$ cat src/rtl/uart_rx_cfg.sv
// UART receiver with configurable bit period, word length, parity and stop bits.
// The line is synchronized, each bit is decided by a 3-sample majority vote
// around mid-bit, and every frame ends in a one-cycle rx_data_vld pulse that
// carries the error qualifiers (parity_err, frame_err, break_det).
module uart_rx_cfg #(
  parameter int CLK_DIV   = 434,  // clk cycles per bit, 16..8191
  parameter int DATA_BITS = 8,    // data bits per frame, 5..9
  parameter int PARITY    = 0,    // 0 none, 1 odd, 2 even
  parameter int STOP_BITS = 1     // 1 or 2
) (
  input  logic                 clk,
  input  logic                 rst_n,
  input  logic                 rs232_rx,
  output logic [DATA_BITS-1:0] rx_data,
  output logic                 rx_data_vld,
  output logic                 parity_err,
  output logic                 frame_err,
  output logic                 break_det,
  output logic                 busy
);

  localparam int CW = $clog2(CLK_DIV);
  localparam logic [CW-1:0] MID_M1 = CW'(CLK_DIV / 2 - 2);
  localparam logic [CW-1:0] MID    = CW'(CLK_DIV / 2 - 1);
  localparam logic [CW-1:0] MID_P1 = CW'(CLK_DIV / 2);
  localparam logic [CW-1:0] LAST   = CW'(CLK_DIV - 1);
  localparam logic          ODD    = (PARITY == 1);

  typedef enum logic [2:0] {
    IDLE, START, DATA, PAR, STOP, WAIT_HI
  } state_t;

  state_t state_q, state_d;

  logic                 s1, s2, s3;
  logic [CW-1:0]        cnt_q;
  logic [3:0]           bit_idx_q;
  logic                 v_a_q, v_b_q;
  logic [DATA_BITS-1:0] shift_q;
  logic                 par_acc_q;
  logic                 frame_acc_q;
  logic                 all_zero_q;

  logic fall, at_wrap, at_dec, bit_val, last_stop, frame_err_now;

  assign fall          = !s2 && s3;
  assign at_wrap       = (cnt_q == LAST);
  assign at_dec        = (cnt_q == MID_P1);
  // Majority of the samples taken at MID-1, MID and the current one at MID+1.
  assign bit_val       = (v_a_q & v_b_q) | (v_a_q & s2) | (v_b_q & s2);
  assign last_stop     = (bit_idx_q == 4'(STOP_BITS - 1));
  assign frame_err_now = frame_acc_q | ~bit_val;
  assign busy          = (state_q != IDLE);

  // Three-flop synchronizer; flops reset to the idle (high) line level.
  always_ff @(posedge clk) begin
    // NOTE: sequential state uses non-blocking assignments so every flop
    // samples the pre-edge value of its neighbour (a real shift chain).
    if (!rst_n) begin
      s1 <= 1'b1;
      s2 <= 1'b1;
      s3 <= 1'b1;
    end else begin
      s1 <= rs232_rx;
      s2 <= s1;
      s3 <= s2;
    end
  end

  // FSM state register.
  always_ff @(posedge clk) begin
    if (!rst_n) state_q <= IDLE;
    else        state_q <= state_d;
  end

  // FSM next-state logic.
  always_comb begin
    // NOTE: default first so every path assigns state_d; no latch inferred.
    state_d = state_q;
    case (state_q)
      IDLE:    if (fall) state_d = START;
      START: begin
        if (at_dec && bit_val) state_d = IDLE;   // false start
        else if (at_wrap)      state_d = DATA;
      end
      DATA:    if (at_wrap && bit_idx_q == 4'(DATA_BITS))
                 state_d = (PARITY != 0) ? PAR : STOP;
      PAR:     if (at_wrap) state_d = STOP;
      STOP:    if (at_dec && last_stop)
                 state_d = frame_err_now ? WAIT_HI : IDLE;
      WAIT_HI: if (s2) state_d = IDLE;
      default: state_d = IDLE;
    endcase
  end

  // Bit-period counter: held at 0 while idle, free-running 0..CLK_DIV-1 in a frame.
  always_ff @(posedge clk) begin
    if (!rst_n)                                   cnt_q <= '0;
    else if (state_q == IDLE || state_q == WAIT_HI) cnt_q <= '0;
    else if (at_wrap)                             cnt_q <= '0;
    else                                          cnt_q <= cnt_q + 1'b1;
  end

  // Bit sampling, shift register, error accumulation and frame result outputs.
  always_ff @(posedge clk) begin
    if (!rst_n) begin
      v_a_q       <= 1'b0;
      v_b_q       <= 1'b0;
      bit_idx_q   <= '0;
      shift_q     <= '0;
      par_acc_q   <= 1'b0;
      frame_acc_q <= 1'b0;
      all_zero_q  <= 1'b0;
      rx_data     <= '0;
      rx_data_vld <= 1'b0;
      parity_err  <= 1'b0;
      frame_err   <= 1'b0;
      break_det   <= 1'b0;
    end else begin
      // Result flags are only meaningful alongside the valid pulse.
      rx_data_vld <= 1'b0;
      parity_err  <= 1'b0;
      frame_err   <= 1'b0;
      break_det   <= 1'b0;

      if (cnt_q == MID_M1) v_a_q <= s2;
      if (cnt_q == MID)    v_b_q <= s2;

      if (state_q == IDLE && fall) begin
        bit_idx_q   <= '0;
        par_acc_q   <= 1'b0;
        frame_acc_q <= 1'b0;
        all_zero_q  <= 1'b1;
      end else if (at_dec) begin
        case (state_q)
          DATA: begin
            shift_q    <= {bit_val, shift_q[DATA_BITS-1:1]};
            par_acc_q  <= par_acc_q ^ bit_val;
            all_zero_q <= all_zero_q & ~bit_val;
            bit_idx_q  <= bit_idx_q + 4'd1;
          end
          PAR: begin
            par_acc_q  <= par_acc_q ^ bit_val;
            all_zero_q <= all_zero_q & ~bit_val;
          end
          STOP: begin
            frame_acc_q <= frame_err_now;
            all_zero_q  <= all_zero_q & ~bit_val;
            bit_idx_q   <= bit_idx_q + 4'd1;
            if (last_stop) begin
              rx_data     <= shift_q;
              rx_data_vld <= 1'b1;
              parity_err  <= (PARITY != 0) ? (par_acc_q ^ ODD) : 1'b0;
              frame_err   <= frame_err_now;
              break_det   <= all_zero_q & ~bit_val;
            end
          end
          default: ;
        endcase
      end else if (at_wrap && state_q != state_d) begin
        // Each new field counts its own bits from zero.
        bit_idx_q <= '0;
      end
    end
  end

endmodule
$ cat config.mk
export PLATFORM = asap7
export DESIGN_NAME = uart_rx_cfg
export DESIGN_NICKNAME = d
export VERILOG_FILES = /design/src/rtl/uart_rx_cfg.sv
export SDC_FILE = /design/constraint.sdc
export NUM_CORES = 1
export LEC_CHECK = 0
export ABC_AREA = 1
export BUFFER_PORTS_ARGS = -buffer_cell BUFx3_ASAP7_75t_R
export CAP_MARGIN = 20
export CORE_ASPECT_RATIO = 2
export CORE_UTILIZATION = 45
export CORNER = WC
export DETAILED_ROUTE_END_ITERATION = 8
export PLACE_DENSITY_LB_ADDON = 0.12
export SLEW_MARGIN = 20
export SYNTH_ARGS = -nofsm -noshare
export SYNTH_HDL_FRONTEND = slang
export SYNTH_SLANG_ARGS = --single-unit
$ cat constraint.sdc
# times in ps, capacitances in fF
create_clock -name clk -period 931 [get_ports clk]
set_input_delay 186.2 -clock clk [delete_from_list [all_inputs] [get_ports clk]]
set_output_delay 186.2 -clock clk [all_outputs]
set_load 1 [all_outputs]
# Word-level counts from Yosys, hierarchy flattened
# Index checks and enable logic that the tools add are counted.
[word_totals]
ff_bits = 42
latch_bits = 0
mem_bits_rw = 0
romBits = 0
inputBits = 3
out_inout_bits = 13
wordCells = 83
mem_count = 0
[classes]
n_addsub = 2
n_mul = 0
div_mod_pow = 0
order_cmp = 0
eq_ne = 12
shifts = 0
mux = 16
bitwise_logic = 13
reduce_logical = 25
[op_table]
columns = ["op", "count"]
rows = [
  ["== test 9 x 8 -> 1 bit (second input constant)", 3],
  ["two-way mux 3 bit", 8],
  ["case mux 3 bit (6 select lines)", 1],
  ["two-way mux 4 bit", 3],
  ["adder 9 x 1 -> 9 bit (second input constant)", 1],
  ["== test 9 bit (second input constant)", 1],
  ["== test 3 x 2 -> 1 bit (second input constant)", 2],
  ["== test 3 bit (second input constant)", 2],
  ["logical AND 1 bit", 6],
  ["inverter 1 bit", 6],
  ["AND reduction 2 bit", 3],
  ["nonzero test 2 bit", 3],
  ["OR reduction 3 bit", 2],
  ["OR reduction 5 bit", 1],
  ["adder 4 x 1 -> 4 bit (second input constant)", 1],
  ["AND 1 bit", 4],
  ["== test 4 bit (second input constant)", 1],
  ["zero test 4 bit", 1],
  ["two-way mux 1 bit", 4],
  ["AND reduction 4 bit", 1],
  ["OR reduction 2 bit", 2],
  ["OR reduction 4 bit", 1],
  ["== test 3 x 1 -> 1 bit (second input constant)", 1],
  ["zero test 3 bit", 1],
  ["other kinds (7)", 9],
]

# Longest topological paths before layout
# Gate-level depths: netlist of run 1.
[logic_depth]
depth_word = 12
mapped_depth = 14
depth_no_buf = 13

# Worst setup path before layout of run 1
# Ideal clock, no wire load.
[synth_path]
path_kind = "register to register"
from = "register cnt_q[7]"
to = "register bit_idx_q[0]"
setup_time_ps = 29.9
arrival_time_ps = 444.4
t_required_ps = 901.1
path_slack_ps = 456.7
stages_incl_launch_ff = 11
synth_period_minus_slack_ps = 474.3
cell_sequence = "DFFHQNx1 > NOR2x1 > NAND3x2 > NOR3x2 > AOI21x1 > NAND2x2 > NAND3x1 > NAND2x1 > OAI21x1 > NAND3x1 > AOI21x1"
[synth_between]
elab_chain_len = 8
[synth_rtl]
columns = ["item", "line_no", "source"]
rows = [
  ["start, declared", "36", "logic [CW-1:0] cnt_q;"],
  ["start signal, assigned", "101", "else cnt_q <= cnt_q + 1'b1;"],
  ["== test 9 bit / == test 9 x 8 -> 1 bit (equally long branches)", "47, 48", ""],
  ["two-way mux 3 bit (tied with other cells)", "84", "else if (at_wrap) state_d = DATA;"],
  ["two-way mux 3 bit (on tied branches)", "83, 86, 89", ""],
  ["case mux 3 bit (6 select lines)", "80", "case (state_q)"],
  ["inequality test 3 bit", "160", "end else if (at_wrap && state_q != state_d) begin"],
  ["logical AND 1 bit", "160", ""],
  ["nonzero test 2 bit (no source line)", "n/a", ""],
  ["AND reduction 2 bit (no source line)", "n/a", ""],
  ["end signal, assigned", "140", "bit_idx_q <= bit_idx_q + 4'd1;"],
  ["end signal, assigned", "149", "bit_idx_q <= bit_idx_q + 4'd1;"],
  ["end, declared", "37", "logic [3:0] bit_idx_q;"],
]
# Parallel ways exist; a longest one is shown, timed or not.
# A chain may end at the register's enable or synchronous reset.

# Worst setup path in the final report of run 1
[layout_path]
from = "register state_q[0]"
to = "output port busy"
[layout_between]
elab_chain_len = 1
[layout_rtl]
columns = ["item", "line_no", "source"]
rows = [
  ["start, declared", "33", "state_t state_q, state_d;"],
  ["start signal, assigned", "73", "else state_q <= state_d;"],
  ["nonzero test 3 bit", "53", "assign busy = (state_q != IDLE);"],
  ["end, declared", "19", "output logic busy"],
]
# Every way passes these cells.

==> flow_metrics.tcl, run 1 <==
set metrics [dict create \
    dp_hpwl_um 480 \
    gr-total-overflow 0 \
    cap_violations 0 \
    finClkSkew_ps 5.36 \
    die_area_um2 117 \
    synth_top_area_cell "DFFHQNx1" \
    critical_path_class "reg2out" \
    setup_viol 0 \
    syn_area_um2 34.4 \
    hold_path_class "reg2reg" \
    wl_m2_um 189 \
    synth_commonest_cells "INVx1, DFFHQNx1, OA21x2, NAND2x1, NOR2x1" \
    synthFlopType "DFFHQNx1" \
    rows 45 \
    yosysUniqueCellTypes 32 \
    drt_pass1_iterations 2 \
    r2r_cells 11 \
    drive_gt1_share_pct 28.5 \
    drt_iter0_markers 24 \
    path_clk_slew_ps 37 \
    synth_seq_cells 42 \
    hp-start "s1" \
    grtUsageTotal_pct 6.59 \
    path_delay_family "flip-flops" \
    max_slew.worst_pin.slew_ps 118 \
    hold_end "s2" \
    synthesis.nets 293 \
    cts-htree-levels 2 \
    chipHeight_um 14.4 \
    slew_violations 0 \
    crit_chain "INVx2 > OR3x1 > BUFx3" \
    rsz0062_at_grt "no" \
    cts.sinks 42 \
    wl_per_cell_um 1.50 \
    ios 16 \
    drc 0 \
    status "complete, no violations" \
    fin_crit_sh_pct 57.9 \
    crit_buf_inv 2 \
    drt.antenna.violating_nets 0 \
    vias 2137 \
    fillers 427 \
    grt_pass1_wl_um 964 \
    port_buffers 14 \
    cts_setup_buffers 0 \
    fin_tns_setup_ps 0 \
    wl_m4_um 27 \
    cts_tree "built" \
    grt_pass1_vias 2094 \
    min_period_ps 539 \
    synth_most_common_cell "INVx1" \
    numCtsBuffers 5 \
    postCtsHoldBufs 0 \
    critPathMaxFanout 7 \
    yosysTopAreaCellShare_pct 35.6 \
    wl_m3_um 357 \
    core_area_um2 74.1 \
    r2r_start "cnt_q[8]" \
    relSlewSlack_pct 63.2 \
    antenna_cells 0 \
    dp.cells 384 \
    cp.required_ps 745 \
    place.gp.congestion 0.533 \
    vdd_drop_max_v 0.000590 \
    syn_to_final_growth_pct 11.3 \
    powerDensity_mw_per_mm2 1880 \
    min_path_cells 1 \
    fin_cells 392 \
    highest_layer "M5" \
    cpMaxStageDelayCell "DFFHQNx1" \
    timing.rr.end "bit_idx_q[1]" \
    hold_violations 0 \
    syn_inst 290 \
    initial_core_util_pct 46.4 \
    fmax_mhz 1860 \
    fin_total_pwr_uw 71.9 \
    cts.path.max_buffers 2 \
    yosysSeqAreaShare_pct 35.6 \
    r2r_slack_ps 416 \
    die_w_um 8.18 \
    yosys_warnings 1 \
    synth.avg_cell_area_um2 0.119 \
    insertion_delay_ps 82 \
    async_flop_share_pct 0 \
    p_leak_nw 509 \
    synthTopCellsByArea "DFFHQNx1, OA21x2, INVx1" \
    wl_um 589 \
    max_stage_delay_ps 126 \
    cts_resized 0 \
    arrival_ps 353 \
    grt_max_degree 23 \
    clockRootBuffer "BUFx4" \
    nets 304 \
    post-route-util_pct 51.6 \
    via_per_inst 5.45 \
    cp-start-kind "flip-flop" \
    cp-end-kind "primary output" \
]
layer usage:
layer | global-route usage (%) | vias up
M1 | - | 935
M2 | 10.5 | 1132
M3 | 16.8 | 55
M4 | 1.91 | 15
M5 | 2.09 | 0
M6 | 0 | 0
M7 | 0 | -
sequential cells by signal (all words and copies together) (netlist names):
signal,count
all_zero_q,1
bit_idx_q,4
break_det,1
cnt_q,9
frame_acc_q,1
frame_err,1
rx_data,8
rx_data_vld,1
s1,1
s2,1
s3,1
shift_q,8
state_q,3
v_a_q,1
v_b_q,1
cell families (layout without fill, tap and decap cells):
kind of cell	after synthesis	in the layout	synth area share (%)
other	1	1	0.127
DFF	42	42	35.6
buffers and inverters	73	85	10.9
adders and majority gates	1	1	0.382
AOI/OAI and AO/OA	71	71	21.9
and+or+nand+nor	102	102	31.1
per-stage QoR:
stage / hold WS, ps / setup WS (ps) / instance area (µm²)
finish: 69.5 / 392 / 38.3
global route: 71.3 / 384 / 38.3
floorplan: 67.4 / 457 / 34.4
global placement: 68.7 / 420 / 37.4
detailed placement: 69.7 / 421 / 37.4
CTS: 70.4 / 392 / 38.3
layout make-up:
| cell class | instances | area (µm²) | share of cell area (%) |
|---|---|---|---|
| Tie cell | 1 | 0.0437 | 0.114 |
| Timing Repair Buffer | 14 | 1.22 | 3.20 |
| Clock inverter | 1 | 0.102 | 0.267 |
| Clock buffer | 7 | 0.787 | 2.06 |
| Tap cell | 90 | 2.62 | 6.86 |
| Sequential cell | 42 | 12.2 | 32.0 |
| Inverter | 63 | 2.89 | 7.54 |
| Multi-Input combinational cell | 174 | 18.4 | 48.0 |
cells in the final DEF, fill, tap and decap left out:
master / synthesis / final
NOR3x1: 4 / 4
AOI21x1: 14 / 14
MAJx2: 1 / 1
AO21x1: 10 / 10
AND5x1: 1 / 1
OR5x2: 1 / 1
AND3x1: 18 / 18
INVx5: 1 / 2
OR3x1: 4 / 4
NAND2x1: 22 / 22
BUFx10: 0 / 1
OR2x2: 1 / 1
BUFx3: 1 / 14
OR4x1: 1 / 1
NOR2x1: 22 / 22
BUFx4: 0 / 5
NAND3x1: 8 / 8
DFFHQNx1: 42 / 42
NOR2x2: 2 / 2
OAI21x1: 12 / 12
OA211x2: 3 / 3
NOR3x2: 1 / 1
INVx2: 5 / 5
OA21x2: 32 / 32
BUFx2: 7 / 1
AND2x2: 11 / 11
TIELOx1: 1 / 1
NAND3x2: 1 / 1
INVx1: 57 / 57
AND2x6: 1 / 1
AND4x2: 1 / 1
NAND2x2: 3 / 3
power breakdown:
part           internal (mW)  switching [mW]  total [mW]
Combinational       0.000949         0.00168     0.00301
Clock                 0.0125          0.0140      0.0265
Sequential            0.0420        0.000223      0.0423
Total                 0.0555          0.0159      0.0719
how the worst max path moves through the flow:
| stage | startpoint | end | cells after the start |
|---|---|---|---|
| floorplan | cnt_q[7] | bit_idx_q[0] | 10 |
| global placement | state_q[0] | bit_idx_q[0] | 11 |
| CTS | state_q[0] | busy | 3 |
| finish | state_q[0] | busy | 3 |
| global route | state_q[0] | busy | 3 |
| detailed placement | cnt_q[8] | bit_idx_q[1] | 11 |
Note: power is estimated with default switching activity, not from simulation.
==> run 2: changes to the inputs <==
--- a/config.mk
+++ b/config.mk
@@ -5,7 +5,7 @@
 export SDC_FILE = /design/constraint.sdc
 export NUM_CORES = 1
 export LEC_CHECK = 0
-export ABC_AREA = 1
+export ABC_AREA = 0
 export BUFFER_PORTS_ARGS = -buffer_cell BUFx3_ASAP7_75t_R
 export CAP_MARGIN = 20
 export CORE_ASPECT_RATIO = 2
==> constraint.sdc (replaced) <==
# times in ps, capacitances in fF
create_clock -name clk -period 470 [get_ports clk]
set_input_delay 94 -clock clk [delete_from_list [all_inputs] [get_ports clk]]
set_output_delay 94 -clock clk [all_outputs]
set_load 1 [all_outputs]
==> run 2 against run 1 <==
  * Flip-flop and latch count is the same
  * First-iteration DRC count rose by 33%
  * Critical endpoint is now bit_idx_q[0]
  * Area after synthesis is 7.8% lower
  * Worst hold slack got worse by 40 ps
  * Critical path type is now reg2reg
  * Largest power group unchanged
  * Power is 85% higher
  * Worst setup slack lost 370 ps
  * Clock power increased by 70%
  * Via count decreased by 9.9%
==> flow_metrics.tcl, run 2 <==
set metrics [dict create \
    status "complete, no violations" \
    layout_commonest_cell "DFFHQNx1" \
    fin_crit_sh_pct 96.3 \
    ios 16 \
    synthesis.nets 260 \
    gr-total-overflow 0 \
    cp-start-kind "flip-flop" \
    grt_max_degree 30 \
    wl_um 536 \
    dp_hpwl_um 418 \
    synth_fa_ha_area_share_pct 0.414 \
    crit_buf_inv 0 \
    critical_path_class "reg2reg" \
    comb_power_share_pct 3.3 \
    via_per_inst 5.53 \
    sequentialPowerShare_pct 62.9 \
    die_area_um2 110 \
    dp.cells 341 \
    cts_resized 0 \
    drive_gt1_share_pct 36.3 \
    synthSimpleGateAreaFrac_pct 28.6 \
    antenna_cells 0 \
    synth_most_common_cell "DFFHQNx1" \
    chipHeight_um 13.9 \
    synth_comb_area_leader "simple AND/OR/NAND/NOR gates" \
    cp-end-kind "flip-flop" \
    port_buffers 14 \
    fin_area_um2 34.5 \
    yosysTopAreaCellShare_pct 38.6 \
    hp-start "rs232_rx" \
    placed_area_um2 33.8 \
    yosysSeqAreaShare_pct 38.6 \
    yosysUniqueCellTypes 40 \
    drt.antenna.violating_nets 0 \
    startpoint "cnt_q[7]" \
    syn_inst 257 \
    hold_violations 0 \
    place.gp.congestion 0.526 \
    relSlewSlack_pct 67.5 \
    cts-htree-levels 2 \
    clockRootBuffer "BUFx4" \
    max_stage_delay_ps 109 \
    hold_path_class "in2reg" \
    core_area_um2 68.3 \
    top_register "cnt_q" \
    drc 0 \
    postCtsHoldBufs 0 \
    synth.avg_cell_area_um2 0.123 \
    cts_tree "built" \
    final_cell_mix "DFFHQNx1, INVx1, NAND2x1, OA211x2, AND3x1" \
    drt_iter0_markers 32 \
    r2r_start "cnt_q[7]" \
    path_clk_slew_ps 36 \
    die_w_um 7.94 \
    switching_share_pct 21.9 \
    fillers 419 \
    cts.path.max_buffers 2 \
    synth_xor_xnor_area_share_pct 1.52 \
    rsz0062_at_grt "no" \
    grt_pass1_vias 1983 \
    cts.sinks 42 \
    syn_to_final_growth_pct 8.83 \
    powerDensity_mw_per_mm2 3860 \
    path_delay_family "simple AND/OR/NAND/NOR gates" \
    finClkSkew_ps 4.59 \
    regArea_um2 12.3 \
    syn_area_um2 31.7 \
    setup_viol 0 \
    synthFlopType "DFFHQNx1" \
    synth_seq_cells 42 \
    arrival_ps 515 \
    initial_core_util_pct 46.4 \
    p_switching_uw 29.1 \
    crit_chain "NOR2x1 > AND4x1 > AND5x1 > AO21x1 > OR3x1 > AND4x2 > OA21x2" \
    largest_reg_flops 9 \
    fin_total_pwr_uw 133 \
    cap_violations 0 \
    max_slew.worst_pin.slew_ps 104 \
    r2r_slack_ps 17 \
    fmax_mhz 2210 \
    clkPwrFrac_pct 33.8 \
    synth-compound-area-share_pct 16.5 \
    cts_setup_buffers 0 \
    slew_violations 0 \
    numCtsBuffers 5 \
    min_period_ps 453 \
    yosys_warnings 1 \
    rows 43 \
    nets 265 \
    cp.required_ps 533 \
    async_flop_share_pct 0 \
    fin_cells 348 \
    synthTopCellsByArea "DFFHQNx1, NAND2x1, OA211x2" \
    critPathMaxFanout 5 \
    p_leak_nw 471 \
    synth_top_area_cell "DFFHQNx1" \
    drt_pass1_iterations 2 \
    holdWs_ps 29.7 \
    cpMaxStageDelayCell "DFFHQNx1" \
    multiInputGateArea_um2 14.9 \
    fin_tns_setup_ps 0 \
    wl_per_cell_um 1.54 \
    synth_commonest_cells "DFFHQNx1, INVx1, NAND2x1, BUFx2, OA211x2" \
    vias 1925 \
    largestRegisters "cnt_q (9), rx_data (8), shift_q (8)" \
    grt_pass1_wl_um 884 \
    grtUsageTotal_pct 6.47 \
    insertion_delay_ps 81 \
    p_int_uw 104 \
    vdd_drop_max_v 0.00393 \
]
==> run 2: area by class of cell <==
type | count | area share [%]
Tie cell | 1 | 0.127
Multi-Input combinational cell | 144 | 43.3
Tap cell | 86 | 7.27
Timing Repair Buffer | 29 | 6.76
Inverter | 39 | 5.03
Sequential cell | 42 | 35.5
Clock inverter | 1 | 0.211
Clock buffer | 6 | 1.82
==> run 2: through the flow <==
stage	utilization [%]	setup WS, ps
2_1_floorplan	-	11.6
3_5_place_dp	49.5	13.2
3_3_place_gp	49.5	11.1
4_1_cts	50.5	9.42
5_1_grt	50.5	1.53
6_report	50.5	17.3
==> run 2: kinds of logic after synthesis <==
family                   count (synthesis)
XOR/XNOR                                 3
other                                    1
buffers and inverters                   70
adder cells (fa/ha/maj)                  1
AO/OA/AOI/OAI                           44
flip-flops                              42
AND/OR/NAND/NOR                         96
==> run 2: per-layer routing <==
layer  vias to the layer above  GRT usage, %  wire (µm)
M1                         842             -          -
M2                        1030          10.4        168
M3                          41          16.0        332
M4                          12          1.85         21
M5                           0          2.50         14
M6                           0             0          0
M7                           -             0          0
==> run 2: power by group through the flow <==
stage	registers [mW]	logic, mW	clock network, mW
global placement	0.0872	0.00442	0
CTS	0.0838	0.00442	0.0462
floorplan	0.0871	0.00404	0
finish	0.0838	0.00437	0.0451
detailed placement	0.0872	0.00441	0
global route	0.0837	0.00462	0.0483
==> run 2: worst paths after layout <==
| check | to | cells after the start |
|---|---|---|
| worst max register to register | bit_idx_q[0] | 7 |
| worst max-delay path | bit_idx_q[0] | 7 |
| worst min register to register | s2 | 1 |
| worst min-delay path | s1 | 3 |
==> run 2: worst reg2reg max path, stage delays in order (launching register included) <==
cell	delay, ps
DFFHQNx1	109
NOR2x1	24
AND4x1	66
AND5x1	72
AO21x1	40
OR3x1	37
AND4x2	54
OA21x2	33
==> run 3: changes to the inputs <==
==> constraint.sdc (replaced) <==
# times in ps, capacitances in fF
create_clock -name clk -period 570 [get_ports clk]
set_input_delay 114 -clock clk [delete_from_list [all_inputs] [get_ports clk]]
set_output_delay 114 -clock clk [all_outputs]
set_load 1 [all_outputs]
==> run 3 against run 2 <==
  * Utilization fell by 0.79 points
  * Via count down 1.8%
  * Die area stayed put
  * Critical path type unchanged
  * Highest routed layer unchanged
==> flow_metrics.tcl, run 3 (same netlist as run 2, synthesis figures left out) <==
set metrics [dict create \
    grt_pass1_vias 1906 \
    rsz0062_at_grt "no" \
    p_leak_nw 458 \
    gr-total-overflow 0 \
    hold_end "s1" \
    cp.required_ps 648 \
    port_buffers 14 \
    grt_max_degree 30 \
    placed_area_um2 33.0 \
    cts-htree-levels 2 \
    nets 254 \
    drt.antenna.violating_nets 0 \
    drc 0 \
    layout_commonest_cell "DFFHQNx1" \
    cts_setup_buffers 0 \
    largestRegisters "cnt_q (9), rx_data (8), shift_q (8)" \
    via_per_inst 5.59 \
    syn_to_final_growth_pct 7.12 \
    p_switching_uw 24.4 \
    rows 43 \
    clkPwrFrac_pct 39.0 \
    antenna_cells 0 \
    initial_core_util_pct 46.4 \
    grtUsageTotal_pct 6.25 \
    core_area_um2 68.3 \
    fin_area_um2 34.0 \
    finClkSkew_ps 5.62 \
    cts_resized 0 \
    min_period_ps 480 \
    drive_gt1_share_pct 33.3 \
    fin_cells 338 \
    vias 1890 \
    hold_path_class "in2reg" \
    fin_crit_sh_pct 84.2 \
    postCtsHoldBufs 0 \
    comb_power_share_pct 2.9 \
    wl_per_cell_um 1.50 \
    critPathMaxFanout 7 \
    wl_um 507 \
    critical_path_class "reg2reg" \
    largest_reg_flops 9 \
    r2r_slack_ps 90 \
    min_path_cells 3 \
    status "complete, no violations" \
    p_int_uw 94.3 \
    top_register "cnt_q" \
    fillers 395 \
    fin_tns_setup_ps 0 \
    hold_violations 0 \
    insertion_delay_ps 82 \
    drt_pass1_iterations 3 \
    wl_m3_um 304 \
    cp-start-kind "flip-flop" \
    die_w_um 7.94 \
    dp_hpwl_um 399 \
    place.gp.congestion 0.548 \
    clockRootBuffer "BUFx4" \
    die_area_um2 110 \
    cts.path.max_buffers 2 \
    numCtsBuffers 5 \
    setup_viol 0 \
    r2r_start "cnt_q[6]" \
    ios 16 \
    use_m4_pct 1.89 \
    fmax_mhz 2080 \
    powerDensity_mw_per_mm2 3510 \
    use_m3_pct 15.0 \
    final_cell_mix "DFFHQNx1, INVx1, NAND2x1, OA211x2, AND3x1" \
    cap_violations 0 \
    grt_pass1_wl_um 848 \
    max_slew.worst_pin.slew_ps 198 \
    arrival_ps 558 \
    vdd_drop_max_v 0.00359 \
    relSlewSlack_pct 38.0 \
    cp-end-kind "flip-flop" \
    chipHeight_um 13.9 \
    timing.rr.end "bit_idx_q[2]" \
    slew_violations 0 \
    dp.cells 330 \
    sequentialPowerShare_pct 58.1 \
    cts.sinks 42 \
    path_clk_slew_ps 36 \
    hp-start "rs232_rx" \
    top_usage_layer "M3" \
    wl_m4_um 21 \
    switching_share_pct 20.5 \
    r2r_cells 7 \
    drt_iter0_markers 46 \
    wl_m2_um 169 \
    cts_tree "built" \
    m2_usage_pct 10.6 \
]
==> run 3: cell types whose count changed in the layout (fill, tap and decap cells not counted) <==
cell / delta
BUFx2: -10
DFFHQNx1: +1
BUFx10: +2
BUFx4f: -1
DFFHQNx2: -1
BUFx3: -1
==> run 3: worst max-delay path, cell delays in order (launching register included) <==
cell and delay [ps]:
DFFHQNx1 105, INVx1 26, OR4x1 70, OR3x2 73
OR4x1 76, AO31x2 41, AO32x1 47, AO21x2 37
==> run 3: per-layer routing <==
layer	vias up	part of all wire (%)
M7	-	0
M6	0	0
M5	0	2.4
M4	17	4.1
M3	41	60
M2	1011	33
M1	821	-
==> run 3: cell type report <==
type | instances | area (µm²) | share of cell area (%)
multi-input cells | 144 | 14.9 | 43.9
well taps | 86 | 2.51 | 7.38
clock inverters | 1 | 0.0729 | 0.215
inverters | 39 | 1.74 | 5.11
repair buffers | 18 | 1.52 | 4.46
tie cells | 1 | 0.0437 | 0.129
flip-flops and latches | 42 | 12.2 | 36.1
clock buffers | 7 | 0.919 | 2.70
==> run 3: metrics by stage <==
step	util (%)	setup WS (ps)	total power, mW	hold slack, ps
after floorplan	-	112	0.0753	67.3
after global placement	48.3	99.6	0.0755	68.4
after detailed placement	48.3	99.1	0.0754	69.7
after CTS	49.7	93.6	0.120	48.1
after global routing	49.7	82.4	0.123	47.5
final	49.7	89.9	0.119	50.3
==> run 3: worst max-delay path by stage <==
stage          slack (ps)       start      endpoint
6_report               90    cnt_q[6]  bit_idx_q[2]
5_1_grt                82    cnt_q[6]  bit_idx_q[2]
4_1_cts                94    cnt_q[6]  bit_idx_q[2]
3_5_place_dp           99    cnt_q[6]  bit_idx_q[2]
3_3_place_gp          100    cnt_q[6]  bit_idx_q[2]
2_1_floorplan         112  state_q[2]  bit_idx_q[0]
==> run 3: power groups by stage <==
stage          sequential, mW  combinational [mW]  clock, mW
2_1_floorplan          0.0719             0.00340          0
3_3_place_gp           0.0720             0.00346          0
3_5_place_dp           0.0720             0.00343          0
4_1_cts                0.0691             0.00345     0.0478
5_1_grt                0.0691             0.00365     0.0499
6_report               0.0692             0.00344     0.0465
